File: config.mk
export PLATFORM = ihp-sg13g2
export DESIGN_NAME = multi_blinker
export DESIGN_NICKNAME = d
export VERILOG_FILES = /design/src/rtl/multi_blinker_pkg.sv /design/src/rtl/multi_blinker_channel.sv /design/src/rtl/multi_blinker.sv
export SDC_FILE = /design/constraint.sdc
export NUM_CORES = 1
export LEC_CHECK = 0
export BUFFER_PORTS_ARGS = -buffer_cell sg13g2_buf_2
export CAP_MARGIN = 20
export CORE_UTILIZATION = 59
export CTS_BUF_LIST = sg13g2_buf_16
export DETAILED_ROUTE_END_ITERATION = 10
export HOLD_SLACK_MARGIN = 0.1
export PLACE_DENSITY = 0.83
export SLEW_MARGIN = 10
export SYNTH_ARGS = -nofsm -noshare
export SYNTH_HDL_FRONTEND = slang
export SYNTH_SLANG_ARGS = --single-unit
File: constraint.sdc
create_clock -name i_Clk -period 3.4 [get_ports i_Clk]
set_clock_uncertainty 0.1 [all_clocks]
set_input_delay 0.68 -clock i_Clk [delete_from_list [all_inputs] [get_ports i_Clk]]
set_output_delay 0.68 -clock i_Clk [all_outputs]
set_load 0.05 [all_outputs]
File: src/rtl/multi_blinker_pkg.sv
// Shared mode encoding for the multi-channel blinker.
package multi_blinker_pkg;

  localparam int MODE_W = 2;

  typedef enum logic [MODE_W-1:0] {
    MODE_OFF    = 2'd0,
    MODE_BLINK  = 2'd1,
    MODE_ON     = 2'd2,
    MODE_STROBE = 2'd3
  } mode_e;

  function automatic logic is_counting(input mode_e m);
    return (m == MODE_BLINK) || (m == MODE_STROBE);
  endfunction

endpackage

File: src/rtl/multi_blinker_channel.sv
// One blinker channel: active/shadow (half, mode) pairs, counter, pending flag
// and registered out/tick.
module blink_channel
  import multi_blinker_pkg::*;
#(
  parameter int          CNT_W      = 24,
  parameter int unsigned RESET_HALF = 12500000,
  parameter mode_e       RESET_MODE = MODE_BLINK
) (
  input  logic             clk,
  input  logic             rst_n,
  input  logic             wr_en,
  input  logic [CNT_W-1:0] wr_half,
  input  mode_e            wr_mode,
  input  logic             sync,
  output logic             pending,
  output logic             out,
  output logic             tick
);

  logic [CNT_W-1:0] half_q, half_d, cnt_q, cnt_d, sh_half_q, sh_half_d;
  mode_e            mode_q, mode_d, sh_mode_q, sh_mode_d;
  logic             pend_q, pend_d, out_q, out_d, tick_q, tick_d;
  logic [CNT_W-1:0] h_eff, term;

  // A half-period of 0 behaves as 1, so the terminal count never underflows.
  assign h_eff = (half_q == '0) ? CNT_W'(1) : half_q;
  assign term  = h_eff - CNT_W'(1);

  always_comb begin
    half_d    = half_q;
    mode_d    = mode_q;
    cnt_d     = cnt_q;
    sh_half_d = sh_half_q;
    sh_mode_d = sh_mode_q;
    pend_d    = pend_q;
    out_d     = out_q;
    tick_d    = 1'b0;

    // wr_en only arrives while not pending, so the shadow is never
    // overwritten under a pending apply.
    if (wr_en) begin
      sh_half_d = wr_half;
      sh_mode_d = wr_mode;
      pend_d    = 1'b1;
    end

    if (sync) begin
      if (pend_d) begin
        half_d = sh_half_d;
        mode_d = sh_mode_d;
      end
      pend_d = 1'b0;
      cnt_d  = '0;
      out_d  = (mode_d == MODE_ON);
    end else if (!is_counting(mode_q)) begin
      cnt_d = '0;
      if (pend_q) begin
        half_d = sh_half_q;
        mode_d = sh_mode_q;
        pend_d = 1'b0;
      end
      out_d = (mode_d == MODE_ON);
    end else if (cnt_q == term) begin
      cnt_d  = '0;
      tick_d = 1'b1;
      if (pend_q) begin
        half_d = sh_half_q;
        mode_d = sh_mode_q;
        pend_d = 1'b0;
        out_d  = (sh_mode_q == MODE_ON);
      end else begin
        out_d = (mode_q == MODE_BLINK) ? ~out_q : 1'b1;
      end
    end else begin
      cnt_d = cnt_q + CNT_W'(1);
      if (mode_q == MODE_STROBE) out_d = 1'b0;
    end
  end

  always_ff @(posedge clk or negedge rst_n) begin
    if (!rst_n) begin
      half_q    <= CNT_W'(RESET_HALF);
      mode_q    <= RESET_MODE;
      cnt_q     <= '0;
      sh_half_q <= CNT_W'(RESET_HALF);
      sh_mode_q <= RESET_MODE;
      pend_q    <= 1'b0;
      out_q     <= (RESET_MODE == MODE_ON);
      tick_q    <= 1'b0;
    end else begin
      half_q    <= half_d;
      mode_q    <= mode_d;
      cnt_q     <= cnt_d;
      sh_half_q <= sh_half_d;
      sh_mode_q <= sh_mode_d;
      pend_q    <= pend_d;
      out_q     <= out_d;
      tick_q    <= tick_d;
    end
  end

  assign pending = pend_q;
  assign out     = out_q;
  assign tick    = tick_q;

endmodule

File: src/rtl/multi_blinker.sv
// Multi-channel programmable blinker / clock divider: write decode, sync
// fan-out and ready mux around an array of blink_channel instances.
module multi_blinker
  import multi_blinker_pkg::*;
#(
  parameter int                CHANNELS   = 4,
  parameter int                CNT_W      = 24,
  parameter int unsigned       RESET_HALF = 12500000,
  parameter logic [MODE_W-1:0] RESET_MODE = 2'd1,
  localparam int               CH_W       = (CHANNELS > 1) ? $clog2(CHANNELS) : 1
) (
  input  logic                i_Clk,
  input  logic                i_Rst_n,
  input  logic                i_Wr_En,
  input  logic [CH_W-1:0]     i_Wr_Ch,
  input  logic [CNT_W-1:0]    i_Wr_Half,
  input  logic [MODE_W-1:0]   i_Wr_Mode,
  input  logic                i_Sync,
  output logic                o_Wr_Ready,
  output logic [CHANNELS-1:0] o_Out,
  output logic [CHANNELS-1:0] o_Tick
);

  logic [CHANNELS-1:0] pending, wr_sel;

  // Out-of-range channel indices never match, so they read as ready.
  always_comb begin
    o_Wr_Ready = 1'b1;
    for (int c = 0; c < CHANNELS; c++)
      if (int'(i_Wr_Ch) == c) o_Wr_Ready = !pending[c];
  end

  for (genvar g = 0; g < CHANNELS; g++) begin : g_ch
    assign wr_sel[g] = i_Wr_En && o_Wr_Ready && (int'(i_Wr_Ch) == g);

    blink_channel #(
      .CNT_W      (CNT_W),
      .RESET_HALF (RESET_HALF),
      .RESET_MODE (mode_e'(RESET_MODE))
    ) u_ch (
      .clk     (i_Clk),
      .rst_n   (i_Rst_n),
      .wr_en   (wr_sel[g]),
      .wr_half (i_Wr_Half),
      .wr_mode (mode_e'(i_Wr_Mode)),
      .sync    (i_Sync),
      .pending (pending[g]),
      .out     (o_Out[g]),
      .tick    (o_Tick[g])
    );
  end

endmodule

File: ihp-sg13g2_excerpts/config.mk
# Some lines of ihp-sg13g2/config.mk
# A value set with ?= is a default, which the design's own settings replace.
export DONT_USE_CELLS += \
sg13g2_lgcp_1 \
sg13g2_sighold \
sg13g2_slgcp_1 \
sg13g2_dfrbp_2
export IO_PLACER_V ?= Metal2
export IO_PLACER_H ?= Metal3
export MIN_ROUTING_LAYER    ?= Metal2
export MAX_ROUTING_LAYER    ?= Metal5
File: ihp-sg13g2_excerpts/tech.lef
# Some lines of ihp-sg13g2/lef/sg13g2_tech.lef
LAYER Metal2
  TYPE ROUTING ;
  DIRECTION VERTICAL ;
  PITCH 0.48 ;
  WIDTH 0.20 ;
END Metal2
LAYER Metal3
  TYPE ROUTING ;
  DIRECTION HORIZONTAL ;
  PITCH 0.42 ;
  WIDTH 0.20 ;
END Metal3
LAYER Metal4
  TYPE ROUTING ;
  DIRECTION VERTICAL ;
  PITCH 0.48 ;
  WIDTH 0.20 ;
END Metal4
LAYER Metal5
  TYPE ROUTING ;
  DIRECTION HORIZONTAL ;
  PITCH 0.42 ;
  WIDTH 0.20 ;
END Metal5
# Some lines of ihp-sg13g2/lef/sg13g2_stdcell.lef
SITE CoreSite
  CLASS CORE ;
  SIZE 0.48 BY 3.78 ;
END CoreSite
File: ihp-sg13g2_excerpts/setRC.tcl
# Some lines of ihp-sg13g2/setRC.tcl
# kohm/um and pF/um, for estimates until the routed wires are extracted.
set_layer_rc -layer Metal2 -resistance 2.53519E-03 -capacitance 1.69121E-04
set_layer_rc -layer Metal3 -resistance 1.54329E-03 -capacitance 1.82832E-04
set_layer_rc -layer Metal4 -resistance 6.31424E-04 -capacitance 1.66454E-04
set_layer_rc -layer Metal5 -resistance 6.84051E-04 -capacitance 8.57431E-05
set_wire_rc -signal -resistance 2.07259E-03 -capacitance 1.73072E-04
set_wire_rc -clock -resistance 2.48603E-03 -capacitance 1.44812E-04
File: ihp-sg13g2_excerpts/cells.lib
/* Excerpt of the cell library that the flow read, with its values unchanged. It holds, for a
   selection of cell families, the type with the most instances after synthesis (run 1). It also
   covers part of the worst setup path after layout (run 1). Delay tables are given for some arcs of
   that path. Further tables are examples, with their first few index points only. Other cells,
   attributes and tables are omitted. */
/* ihp-sg13g2/lib/sg13g2_stdcell_typ_1p20V_25C.lib */
library (sg13g2_stdcell_typ_1p20V_25C) {
  delay_model : table_lookup;
  capacitive_load_unit (1,pf);
  leakage_power_unit : "1pW";
  time_unit : "1ns";
  voltage_unit : "1V";
  nom_temperature : 25;
  nom_voltage : 1.2;
  operating_conditions (sg13g2_stdcell_typ_1p20V_25C) {
    process : 1;
    temperature : 25;
    voltage : 1.2;
  }
  lu_table_template (TIMING_DELAY_7x7ds1) {
    variable_1 : input_net_transition;
    variable_2 : total_output_net_capacitance;
  }
  power_lut_template (passive_POWER_7x1ds1) {
    variable_1 : input_transition_time;
  }
  cell (sg13g2_buf_1) {
    area : 7.2576;
    cell_leakage_power : 110.317;
    pin (X) {
      direction : "output";
      function : "A";
      timing () {
        related_pin : "A";
        timing_sense : positive_unate;
        timing_type : combinational;
        cell_rise (TIMING_DELAY_7x7ds1) {
          index_1 ("0.0186, 0.0966, 0.174, 0.3294, 0.6408, 1.263, 2.5074");
          index_2 ("0.001, 0.0234, 0.039, 0.0648, 0.108, 0.18, 0.3");
          values ( \
            "0.0497009, 0.115315, 0.158891, 0.230819, 0.350969, 0.551218, 0.884669", \
            "0.0829743, 0.149228, 0.192875, 0.26469, 0.385024, 0.585176, 0.91895", \
            "0.103788, 0.170779, 0.214343, 0.286279, 0.406452, 0.606907, 0.940268", \
            "0.132908, 0.202704, 0.246186, 0.317797, 0.437829, 0.63809, 0.971759", \
            "0.172056, 0.249008, 0.292117, 0.363637, 0.483223, 0.683356, 1.01661", \
            "0.224761, 0.315172, 0.358203, 0.429152, 0.5489, 0.747993, 1.08054", \
            "0.295565, 0.406667, 0.45348, 0.525325, 0.64542, 0.845755, 1.1786" \
          );
        }
      }
    }
    pin (A) {
      direction : "input";
      capacitance : 0.00226339;
    }
  }
  cell (sg13g2_dfrbpq_1) {
    area : 48.9888;
    cell_leakage_power : 510.516;
    pin (Q) {
      direction : "output";
      function : "IQ";
    }
    pin (CLK) {
      direction : "input";
      capacitance : 0.00276968;
      internal_power () {
        rise_power (passive_POWER_7x1ds1) {
          index_1 ("0.0186, 0.0966, 0.174");
          values ( \
            "0.0110468, 0.0106605, 0.0106869" \
          );
        }
      }
    }
    pin (D) {
      direction : "input";
      capacitance : 0.00141962;
    }
    pin (RESET_B) {
      direction : "input";
      capacitance : 0.00508666;
    }
    ff (IQ,IQN) {
      clear : "RESET_B'";
      clocked_on : "CLK";
      next_state : "D";
    }
  }
  cell (sg13g2_nor2_1) {
    area : 7.2576;
    cell_leakage_power : 82.9235;
    pin (Y) {
      direction : "output";
      function : "!(A+B)";
    }
    pin (A) {
      direction : "input";
      capacitance : 0.00304068;
    }
    pin (B) {
      direction : "input";
      capacitance : 0.00291906;
    }
  }
  cell (sg13g2_o21ai_1) {
    area : 9.072;
    cell_leakage_power : 126.64;
    pin (Y) {
      direction : "output";
      function : "!((A1+A2)*B1)";
      timing () {
        related_pin : "A1";
        timing_sense : negative_unate;
        timing_type : combinational;
        cell_rise (TIMING_DELAY_7x7ds1) {
          index_1 ("0.0186, 0.0966, 0.174, 0.3294, 0.6408, 1.263, 2.5074");
          index_2 ("0.001, 0.0234, 0.039, 0.0648, 0.108, 0.18, 0.3");
          values ( \
            "0.0668415, 0.223627, 0.330984, 0.508018, 0.804765, 1.29807, 2.12143", \
            "0.0953483, 0.256032, 0.363672, 0.540956, 0.837477, 1.33134, 2.15476", \
            "0.113884, 0.283765, 0.391799, 0.569293, 0.86581, 1.36012, 2.18272", \
            "0.14018, 0.334521, 0.447091, 0.626565, 0.923634, 1.41808, 2.24234", \
            "0.177062, 0.419033, 0.545726, 0.737104, 1.04045, 1.5361, 2.35958", \
            "0.230108, 0.545586, 0.69841, 0.92049, 1.25197, 1.76604, 2.59242", \
            "0.311662, 0.729801, 0.929623, 1.20332, 1.59581, 2.17108, 3.04503" \
          );
        }
      }
    }
    pin (A1) {
      direction : "input";
      capacitance : 0.00337155;
    }
    pin (A2) {
      direction : "input";
      capacitance : 0.0033406;
    }
    pin (B1) {
      direction : "input";
      capacitance : 0.00320963;
    }
  }
}
Use of the excerpt's cells after synthesis (run 1).
Cells by type: dfrbpq_1 (number 316, total area 15480.5 sq um); buf_1 (number 212, total area 1538.6 sq um); o21ai_1 (number 200, total area 1814.4 sq um); nor2_1 (number 188, total area 1364.4 sq um); other types (33) (number 1513, total area 16624.5 sq um); all cells (number 2429, total area 36822.4 sq um).

Worst setup path after layout (run 1), arc by arc. Loads are pin plus wire capacitance. Wire resistance can move a delay away from a plain table lookup.

Path kind: flip-flop to flip-flop. Launch clock arrival: 0.2664 ns.

Arcs: dfrbpq_1 (arc CLK to Q, transitions rise to fall, input wire delay 0.0000 ns, slew at the input 0.0249 ns, load 0.0238 pF, arc delay 0.2131 ns, output arrival 0.4795 ns); nand3b_1 (arc A_N to Y, transitions fall to fall, input wire delay 0.0001 ns, slew at the input 0.0790 ns, load 0.0244 pF, arc delay 0.2444 ns, output arrival 0.7240 ns); nor4_2 (arc C to Y, transitions fall to rise, input wire delay 0.0002 ns, slew at the input 0.2198 ns, load 0.0287 pF, arc delay 0.3152 ns, output arrival 1.0394 ns); nand3_1 (arc C to Y, transitions rise to fall, input wire delay 0.0005 ns, slew at the input 0.3003 ns, load 0.0386 pF, arc delay 0.3831 ns, output arrival 1.4230 ns); nand3_1 (arc B to Y, transitions fall to rise, input wire delay 0.0004 ns, slew at the input 0.3490 ns, load 0.0068 pF, arc delay 0.1294 ns, output arrival 1.5528 ns); mux2_1 (arc S to X, transitions rise to fall, input wire delay 0.0001 ns, slew at the input 0.1006 ns, load 0.0168 pF, arc delay 0.2194 ns, output arrival 1.7723 ns); nor4_2 (arc A to Y, transitions fall to rise, input wire delay 0.0004 ns, slew at the input 0.0761 ns, load 0.0073 pF, arc delay 0.1678 ns, output arrival 1.9404 ns); nand3b_1 (arc B to Y, transitions rise to fall, input wire delay 0.0001 ns, slew at the input 0.1245 ns, load 0.0333 pF, arc delay 0.2964 ns, output arrival 2.2370 ns); o21ai_1 (arc A1 to Y, transitions fall to rise, input wire delay 0.0010 ns, slew at the input 0.2934 ns, load 0.0309 pF, arc delay 0.3756 ns, output arrival 2.6136 ns); buf_1 (arc A to X, transitions rise to rise, input wire delay 0.0008 ns, slew at the input 0.3414 ns, load 0.0444 pF, arc delay 0.2620 ns, output arrival 2.8764 ns); buf_1 (arc A to X, transitions rise to rise, input wire delay 0.0017 ns, slew at the input 0.1866 ns, load 0.0499 pF, arc delay 0.2471 ns, output arrival 3.1252 ns); nor2_1 (arc A to Y, transitions rise to fall, input wire delay 0.0004 ns, slew at the input 0.2082 ns, load 0.0022 pF, arc delay 0.0765 ns, output arrival 3.2021 ns).

Data arrival time: 3.2021 ns. Data required time: 3.4417 ns. Slack: 0.2396 ns.

==> results.md, run 1 <==
* Yosys reg bits at 316
* Total Routed Length at 68700 um
* Syn_nets at 2461
* GP Congestion at 0.526
* RSZ-0062 raised after global routing: false
* CTS tree: built
* Die Area at 0.0811 mm2
* CP startpoint kind: flop
* Outcome: finished clean
* Cell variety after synth at 37
* Final Max Tran Viols at 0
* Maximum VDD drop at 4390 uV
* Setup Viol. Count Final at 0
* WL/cell at 29.1 um
* CP endpoint kind: flop
* First-pass GRT wire length at 109000 um
* Max cap viols at 0
* F_max at 0.316 GHz
* Num CTS Buffers at 49
* Core area at 0.0612 mm2
* Slew HR at 0.789
* Final-stage net count at 2397
* Initial Utilization at 0.602
* R2R Path End: g_ch[2].u_ch.cnt_q[23]
* Vias at 17200
* Area Growth Syn to Fin at 1.73%
* Power per cell area at 305 mW/mm2
* Max clock buf depth at 3
* Vias in the first global route at 16400
* CP required at 3.44 ns
* Worst Reg-to-Reg Cells at 11
* Initial antenna violation count at 0
* Critical Path AT at 3.20 ns
* Boundary Pins at 41
* Hold Violations, Final at 0
* R2R Setup Slk at 0.24 ns
* Std cell rows at 65
* Syn Area/Cell at 15.2 um2
* Period minus WS final at 3.16 ns
* Synthesized instance count at 2429
* Via density at 7.26
* Worst Path Max Fanout at 8
* Part of the Yosys area used for sequential elements at 0.420
* Hold WC Path Type: flop to flop
* Port bufs at 40
* Chip Width at 285 um
* Slew @ Worst Pin at 0.530 ns
* Setup crit start: g_ch[2].u_ch.half_q[9]
* Iteration-0 DRC Markers at 1466
* DRC at 0
* Hold Buf Count CTS at 0
* Grt ovf at 0
* Max-fanout violation count at 0
* CTS root buf: buf_16
* GRT Total Usage at 0.109
* Chip Height at 285 um
* # H-tree levels at 3
* Period utilisation layout at 0.930
* Setup Fix Bufs, Post-CTS at 0
* Main synth FF type: dfrbpq_1
* Setup CP Type: flop to flop
* Setup TNS at 0 ns
* Synthesized area at 0.0368 mm2
* DRT Pass-1 Iters at 5
* N_diodes at 0
* HPWL after DPL at 51600 um
* Antenna Nets Post-Route at 0
* Share of cells above drive strength 1 at 0.0554
* End of the critical path: g_ch[2].u_ch.cnt_q[23]
* Leak pwr at 1710 nW
* Reg clk slew, reported paths at 0.02 ns
* Synth warn at 1
* Reg2reg start: g_ch[2].u_ch.half_q[9]
* Worst skew pair latency at 0.27 ns
* Post-layout util at 0.612
* Pin count of the biggest net entering global routing at 9
* Tap Count at 0
* # resized after CTS at 0
* Sink Count at 316
==> registers in the layout (all words and copies together), names as in the netlist <==
| name | count |
|---|---|
| g_ch.u_ch.tick | 4 |
| g_ch.u_ch.cnt_q | 96 |
| g_ch.u_ch.out | 4 |
| g_ch.u_ch.mode_q | 8 |
| g_ch.u_ch.sh_half_q | 96 |
| g_ch.u_ch.pending | 4 |
| g_ch.u_ch.half_q | 96 |
| g_ch.u_ch.sh_mode_q | 8 |
==> stage by stage <==
stage / cells / cell area, um2 / hold WS (ns) / power, mW / setup slack [ns]
after floorplan: 2429 / 36800 / 0.160 / 7.89 / 1.31
after detailed placement: 2314 / 35200 / 0.176 / 8.19 / 0.369
after global routing: 2364 / 37500 / 0.196 / 11.8 / 0.0697
final: 2364 / 37500 / 0.181 / 11.4 / 0.240
after global placement: 2314 / 35200 / 0.171 / 8.09 / 0.565
after CTS: 2364 / 37500 / 0.183 / 11.4 / 0.358
==> synthesized netlist by cell type (2+ instances only) <==
cell	number	area, um2
buf_1	212	1540
or2_1	22	200
a21oi_1	81	735
nor2_2	12	131
a221oi_1	17	247
mux2_1	72	1310
nand2_1	187	1360
a21o_1	29	368
nand4_1	53	577
nand2b_1	82	744
or4_1	19	276
buf_2	74	671
nand3_1	66	599
and2_1	21	191
inv_1	124	675
nand3b_1	17	216
nor4_1	33	359
and4_1	53	769
buf_8	21	495
buf_4	42	610
dfrbpq_1	316	15500
nor2_1	188	1360
o21ai_1	200	1810
or3_1	8	102
nor2b_1	30	272
xnor2_1	96	1390
nor4_2	12	261
nor3_2	8	131
xor2_1	89	1290
nor3_1	94	853
a22oi_1	119	1290
and3_1	26	330
buf_16	2	90.7
==> final cells by class <==
cell class | count | area (um2)
Fill cell | 3049 | 23700
Multi-Input combinational cell | 1638 | 17300
Sequential cell | 316 | 15500
Clock buffer | 49 | 2220
Timing Repair Buffer | 236 | 1810
Inverter | 124 | 675
Clock inverter | 1 | 10.9
==> power by group <==
part	switching [mW]	internal, mW
registers	0.446	5.88
logic	1.09	0.819
clock network	1.10	2.10
total	2.63	8.80
==> kinds of logic (layout without fill, tap and decap cells) <==
| logic type | after synthesis | in the layout | share of synthesized area |
|---|---|---|---|
| AOI/OAI and AO/OA | 447 | 447 | 0.121 |
| xor gates and xnor gates | 185 | 185 | 0.0729 |
| buffers and inverters | 475 | 410 | 0.111 |
| DFF | 316 | 316 | 0.420 |
| muxes | 73 | 73 | 0.0365 |
| and+or+nand+nor | 933 | 933 | 0.238 |
==> how the worst min path moves through the flow <==
stage / startpoint / end / slack [ns] / depth (start not counted)
after floorplan: g_ch[1].u_ch.sh_half_q[23] / g_ch[1].u_ch.sh_half_q[23] / 0.16 / 2
after global placement: g_ch[1].u_ch.sh_half_q[23] / g_ch[1].u_ch.sh_half_q[23] / 0.17 / 2
after detailed placement: g_ch[3].u_ch.sh_half_q[21] / g_ch[3].u_ch.sh_half_q[21] / 0.18 / 2
after CTS: g_ch[1].u_ch.sh_half_q[5] / g_ch[1].u_ch.sh_half_q[5] / 0.18 / 2
after global routing: g_ch[2].u_ch.sh_half_q[18] / g_ch[2].u_ch.sh_half_q[18] / 0.20 / 2
final: g_ch[3].u_ch.sh_half_q[21] / g_ch[3].u_ch.sh_half_q[21] / 0.18 / 2
==> worst max-delay path, stage by stage, from the launching register on <==
cell and delay, ns:
dfrbpq_1 0.21, nand3b_1 0.24, nor4_2 0.32, nand3_1 0.38, nand3_1 0.13, mux2_1 0.22, nor4_2 0.17, nand3b_1 0.30
o21ai_1 0.38, buf_1 0.26, buf_1 0.25, nor2_1 0.08
==> cells in the final DEF (no fill, tap or decap), types with 89 or more instances in the layout <==
| master | instances |
|---|---|
| inv_1 | 124 |
| xnor2_1 | 96 |
| nor3_1 | 94 |
| o21ai_1 | 200 |
| nor2_1 | 188 |
| buf_1 | 190 |
| xor2_1 | 89 |
| a22oi_1 | 119 |
| dfrbpq_1 | 316 |
| nand2_1 | 187 |
==> per-layer routing <==
metal / global-route usage / routed length [um] / part of all wire / vias to the layer above
Metal1: - / - / - / 8314
Metal2: 0.281 / 34800 / 0.51 / 8023
Metal3: 0.162 / 28800 / 0.42 / 821
Metal4: 0.00746 / 5140 / 0.075 / 4
Metal5: 0 / 9 / 0.00013 / -
No activity file was read; power rests on OpenSTA's default activity.
==> run 2, diff against run 1 <==
CORE_UTILIZATION = 60   (was 59)
PLACE_DENSITY = 0.84   (was 0.83)
==> results.md, run 2 (synthesized netlist as in run 1, its figures left out) <==
* Outcome: finished clean (unchanged)
* Pin count of the biggest net entering global routing at 9 (unchanged)
* CP startpoint kind: flop (unchanged)
* Setup Viol. Count Final at 0 (unchanged)
* F_max at 0.341 GHz (was 0.316 GHz)
* GRT Total Usage at 0.111 (was 0.109)
* Max-fanout violation count at 0 (unchanged)
* Worst setup slack after layout at 0.468 ns (was 0.240 ns)
* Critical path's top delay family: simple AND/OR/NAND/NOR gates (unchanged)
* Via density at 7.26 (about the same)
* Initial Utilization at 0.606 (was 0.602)
* Maximum VDD drop at 6840 uV (was 4390 uV)
* Power per cell area at 305 mW/mm2 (about the same)
* Combinational share of power at 0.167 (about the same)
* Total Routed Length at 68800 um (was 68700 um)
* Hold WC Path Type: flop to flop (unchanged)
* Sequential Power Share at 0.555 (was 0.553)
* Share of cells above drive strength 1 at 0.0560 (was 0.0554)
* Slew @ Worst Pin at 0.534 ns (was 0.530 ns)
* Vias in the first global route at 16300 (was 16400)
* Period minus WS final at 2.93 ns (was 3.16 ns)
* R2R Setup Slk at 0.47 ns (was 0.24 ns)
* Switch Pwr at 2.63 mW (about the same)
* Most common cell after layout, fill and taps aside: dfrbpq_1 (unchanged)
* Vias at 17100 (was 17200)
* DRT Pass-1 Iters at 5 (unchanged)
* Critical Path AT at 2.95 ns (was 3.20 ns)
* Chip Height at 283 um (was 285 um)
* CP max-delay cell: nand4_1 (was nand3_1)
* Most frequent cells in the layout: dfrbpq_1 (316), o21ai_1 (200), nor2_1 (188) (was dfrbpq_1 (316), o21ai_1 (200), buf_1 (190))
* Setup TNS at 0 ns (unchanged)
* WL/cell at 29.2 um (was 29.1 um)
* Hold Buf Count CTS at 0 (unchanged)
* Setup Fix Bufs, Post-CTS at 0 (unchanged)
* Area Growth Syn to Fin at 1.62% (was 1.73%)
* Reg clk slew, reported paths at 0.02 ns (about the same)
* Sink Count at 316 (unchanged)
* Leak pwr at 1690 nW (was 1710 nW)
* CTS root buf: buf_16 (unchanged)
* Critical-path cell list: nor2b_1 > nand4_1 > nor3_2 > and3_1 > and4_1 > or4_2 > and4_1 > buf_1 > buf_1 > buf_1 > a21oi_1 > nor3_1 (was nand3b_1 > nor4_2 > nand3_1 > nand3_1 > mux2_1 > nor4_2 > nand3b_1 > o21ai_1 > buf_1 > buf_1 > nor2_1)
* Num CTS Buffers at 49 (unchanged)
* HPWL after DPL at 52000 um (was 51600 um)
* Std cell rows at 65 (unchanged)
* Chip Width at 283 um (was 285 um)
* CP required at 3.42 ns (was 3.44 ns)
* Final Max Tran Viols at 0 (unchanged)
* N_diodes at 0 (unchanged)
* Tap Count at 0 (unchanged)
* Max incr delay on CP at 0.48 ns (was 0.38 ns)
* DRC at 0 (unchanged)
* Most used cell along the critical path: buf_1
* Clock network power share at 0.279 (was 0.280)
* Final std cells w/o fill at 2359 (was 2364)
* Top flop regs: g_ch.u_ch.cnt_q x96, g_ch.u_ch.half_q x96, g_ch.u_ch.sh_half_q x96 (unchanged)
* Worst Path Max Fanout at 8 (unchanged)
* Hold Violations, Final at 0 (unchanged)
* Sw Ratio at 0.230 (about the same)
* Int Pwr at 8.80 mW (about the same)
* Initial antenna violation count at 0 (unchanged)
* RSZ-0062 raised after global routing: false (unchanged)
* GP Congestion at 0.550 (was 0.526)
* Max cap viols at 0 (unchanged)
* Iteration-0 DRC Markers at 1305 (was 1466)
* Setup CP Type: flop to flop (unchanged)
* Final-stage net count at 2392 (was 2397)
* # H-tree levels at 3 (unchanged)
* Placed cells at 2309 (was 2314)
* CP endpoint kind: flop (unchanged)
* Worst skew pair latency at 0.27 ns (about the same)
* Period utilisation layout at 0.862 (was 0.930)
* Grt ovf at 0 (unchanged)
* # resized after CTS at 0 (unchanged)
* Buf/Inv on CP at 3 (was 2)
* Die Area at 0.0799 mm2 (was 0.0811 mm2)
* Boundary Pins at 41 (unchanged)
* Antenna Nets Post-Route at 0 (unchanged)
* Core area at 0.0607 mm2 (was 0.0612 mm2)
* First-pass GRT wire length at 108000 um (was 109000 um)
* Slew HR at 0.787 (was 0.789)
* Max clock buf depth at 3 (unchanged)
* Dpl ws at 0.533 ns (was 0.369 ns)
* CTS tree: built (unchanged)
* Port bufs at 40 (unchanged)
-- run 2: changes by cell type in the layout (fill, tap and decap cells not counted) --
cell,change
buf_1,-6
buf_4,+1
buf_8,-1
buf_2,+1
-- run 2: metrics by stage --
step / hold slack [ns] / util / area [um2] / total power, mW
3_3_place_gp: 0.172 / 0.579 / 35200 / 8.09
2_1_floorplan: 0.160 / - / 36800 / 7.89
5_1_grt: 0.198 / 0.616 / 37400 / 11.8
6_report: 0.182 / 0.616 / 37400 / 11.4
4_1_cts: 0.182 / 0.616 / 37400 / 11.4
3_5_place_dp: 0.176 / 0.579 / 35200 / 8.20
-- run 2: layer usage --
| metal | GRT usage | vias up | share of wire | wire, um |
|---|---|---|---|---|
| Metal3 | 0.160 | 857 | 0.41 | 28400 |
| Metal5 | 0 | - | 0.00035 | 24 |
| Metal2 | 0.287 | 7964 | 0.51 | 34900 |
| Metal4 | 0.00990 | 5 | 0.079 | 5440 |
| Metal1 | - | 8297 | - | - |
-- run 2: power groups by stage --
stage	registers (mW)	clock network (mW)	logic [mW]
detailed placement	6.36	0	1.84
global route	6.39	3.33	2.09
finish	6.34	3.19	1.90
floorplan	6.06	0	1.84
CTS	6.33	3.20	1.87
global placement	6.34	0	1.76
-- run 2: layout make-up --
type,instances,area [um2]
Multi-Input combinational cell,1638,17300
Clock inverter,1,10.9
Timing Repair Buffer,231,1770
Inverter,124,675
Sequential cell,316,15500
Fill cell,2985,23300
Clock buffer,49,2220
-- run 2: path summary, 6_finish.rpt --
path	start	endpoint	cells after the start
min in group asynchronous	i_Rst_n	g_ch[0].u_ch.cnt_q[23]	2
setup reg to reg	g_ch[0].u_ch.half_q[5]	g_ch[0].u_ch.half_q[12]	12
hold reg to reg	g_ch[3].u_ch.sh_half_q[17]	g_ch[3].u_ch.sh_half_q[17]	2
setup / recovery	g_ch[0].u_ch.half_q[5]	g_ch[0].u_ch.half_q[12]	12
hold / removal	g_ch[3].u_ch.sh_half_q[17]	g_ch[3].u_ch.sh_half_q[17]	2
max in group asynchronous	i_Rst_n	g_ch[3].u_ch.cnt_q[7]	5
-- run 2: worst register-to-register path, delay by kind of cell, from the launching register on --
family,cells,stage delay (ns)
buffers and inverters,3,0.54
DFF,1,0.23
and+or+nand+nor,8,1.80
AOI/OAI and AO/OA,1,0.12
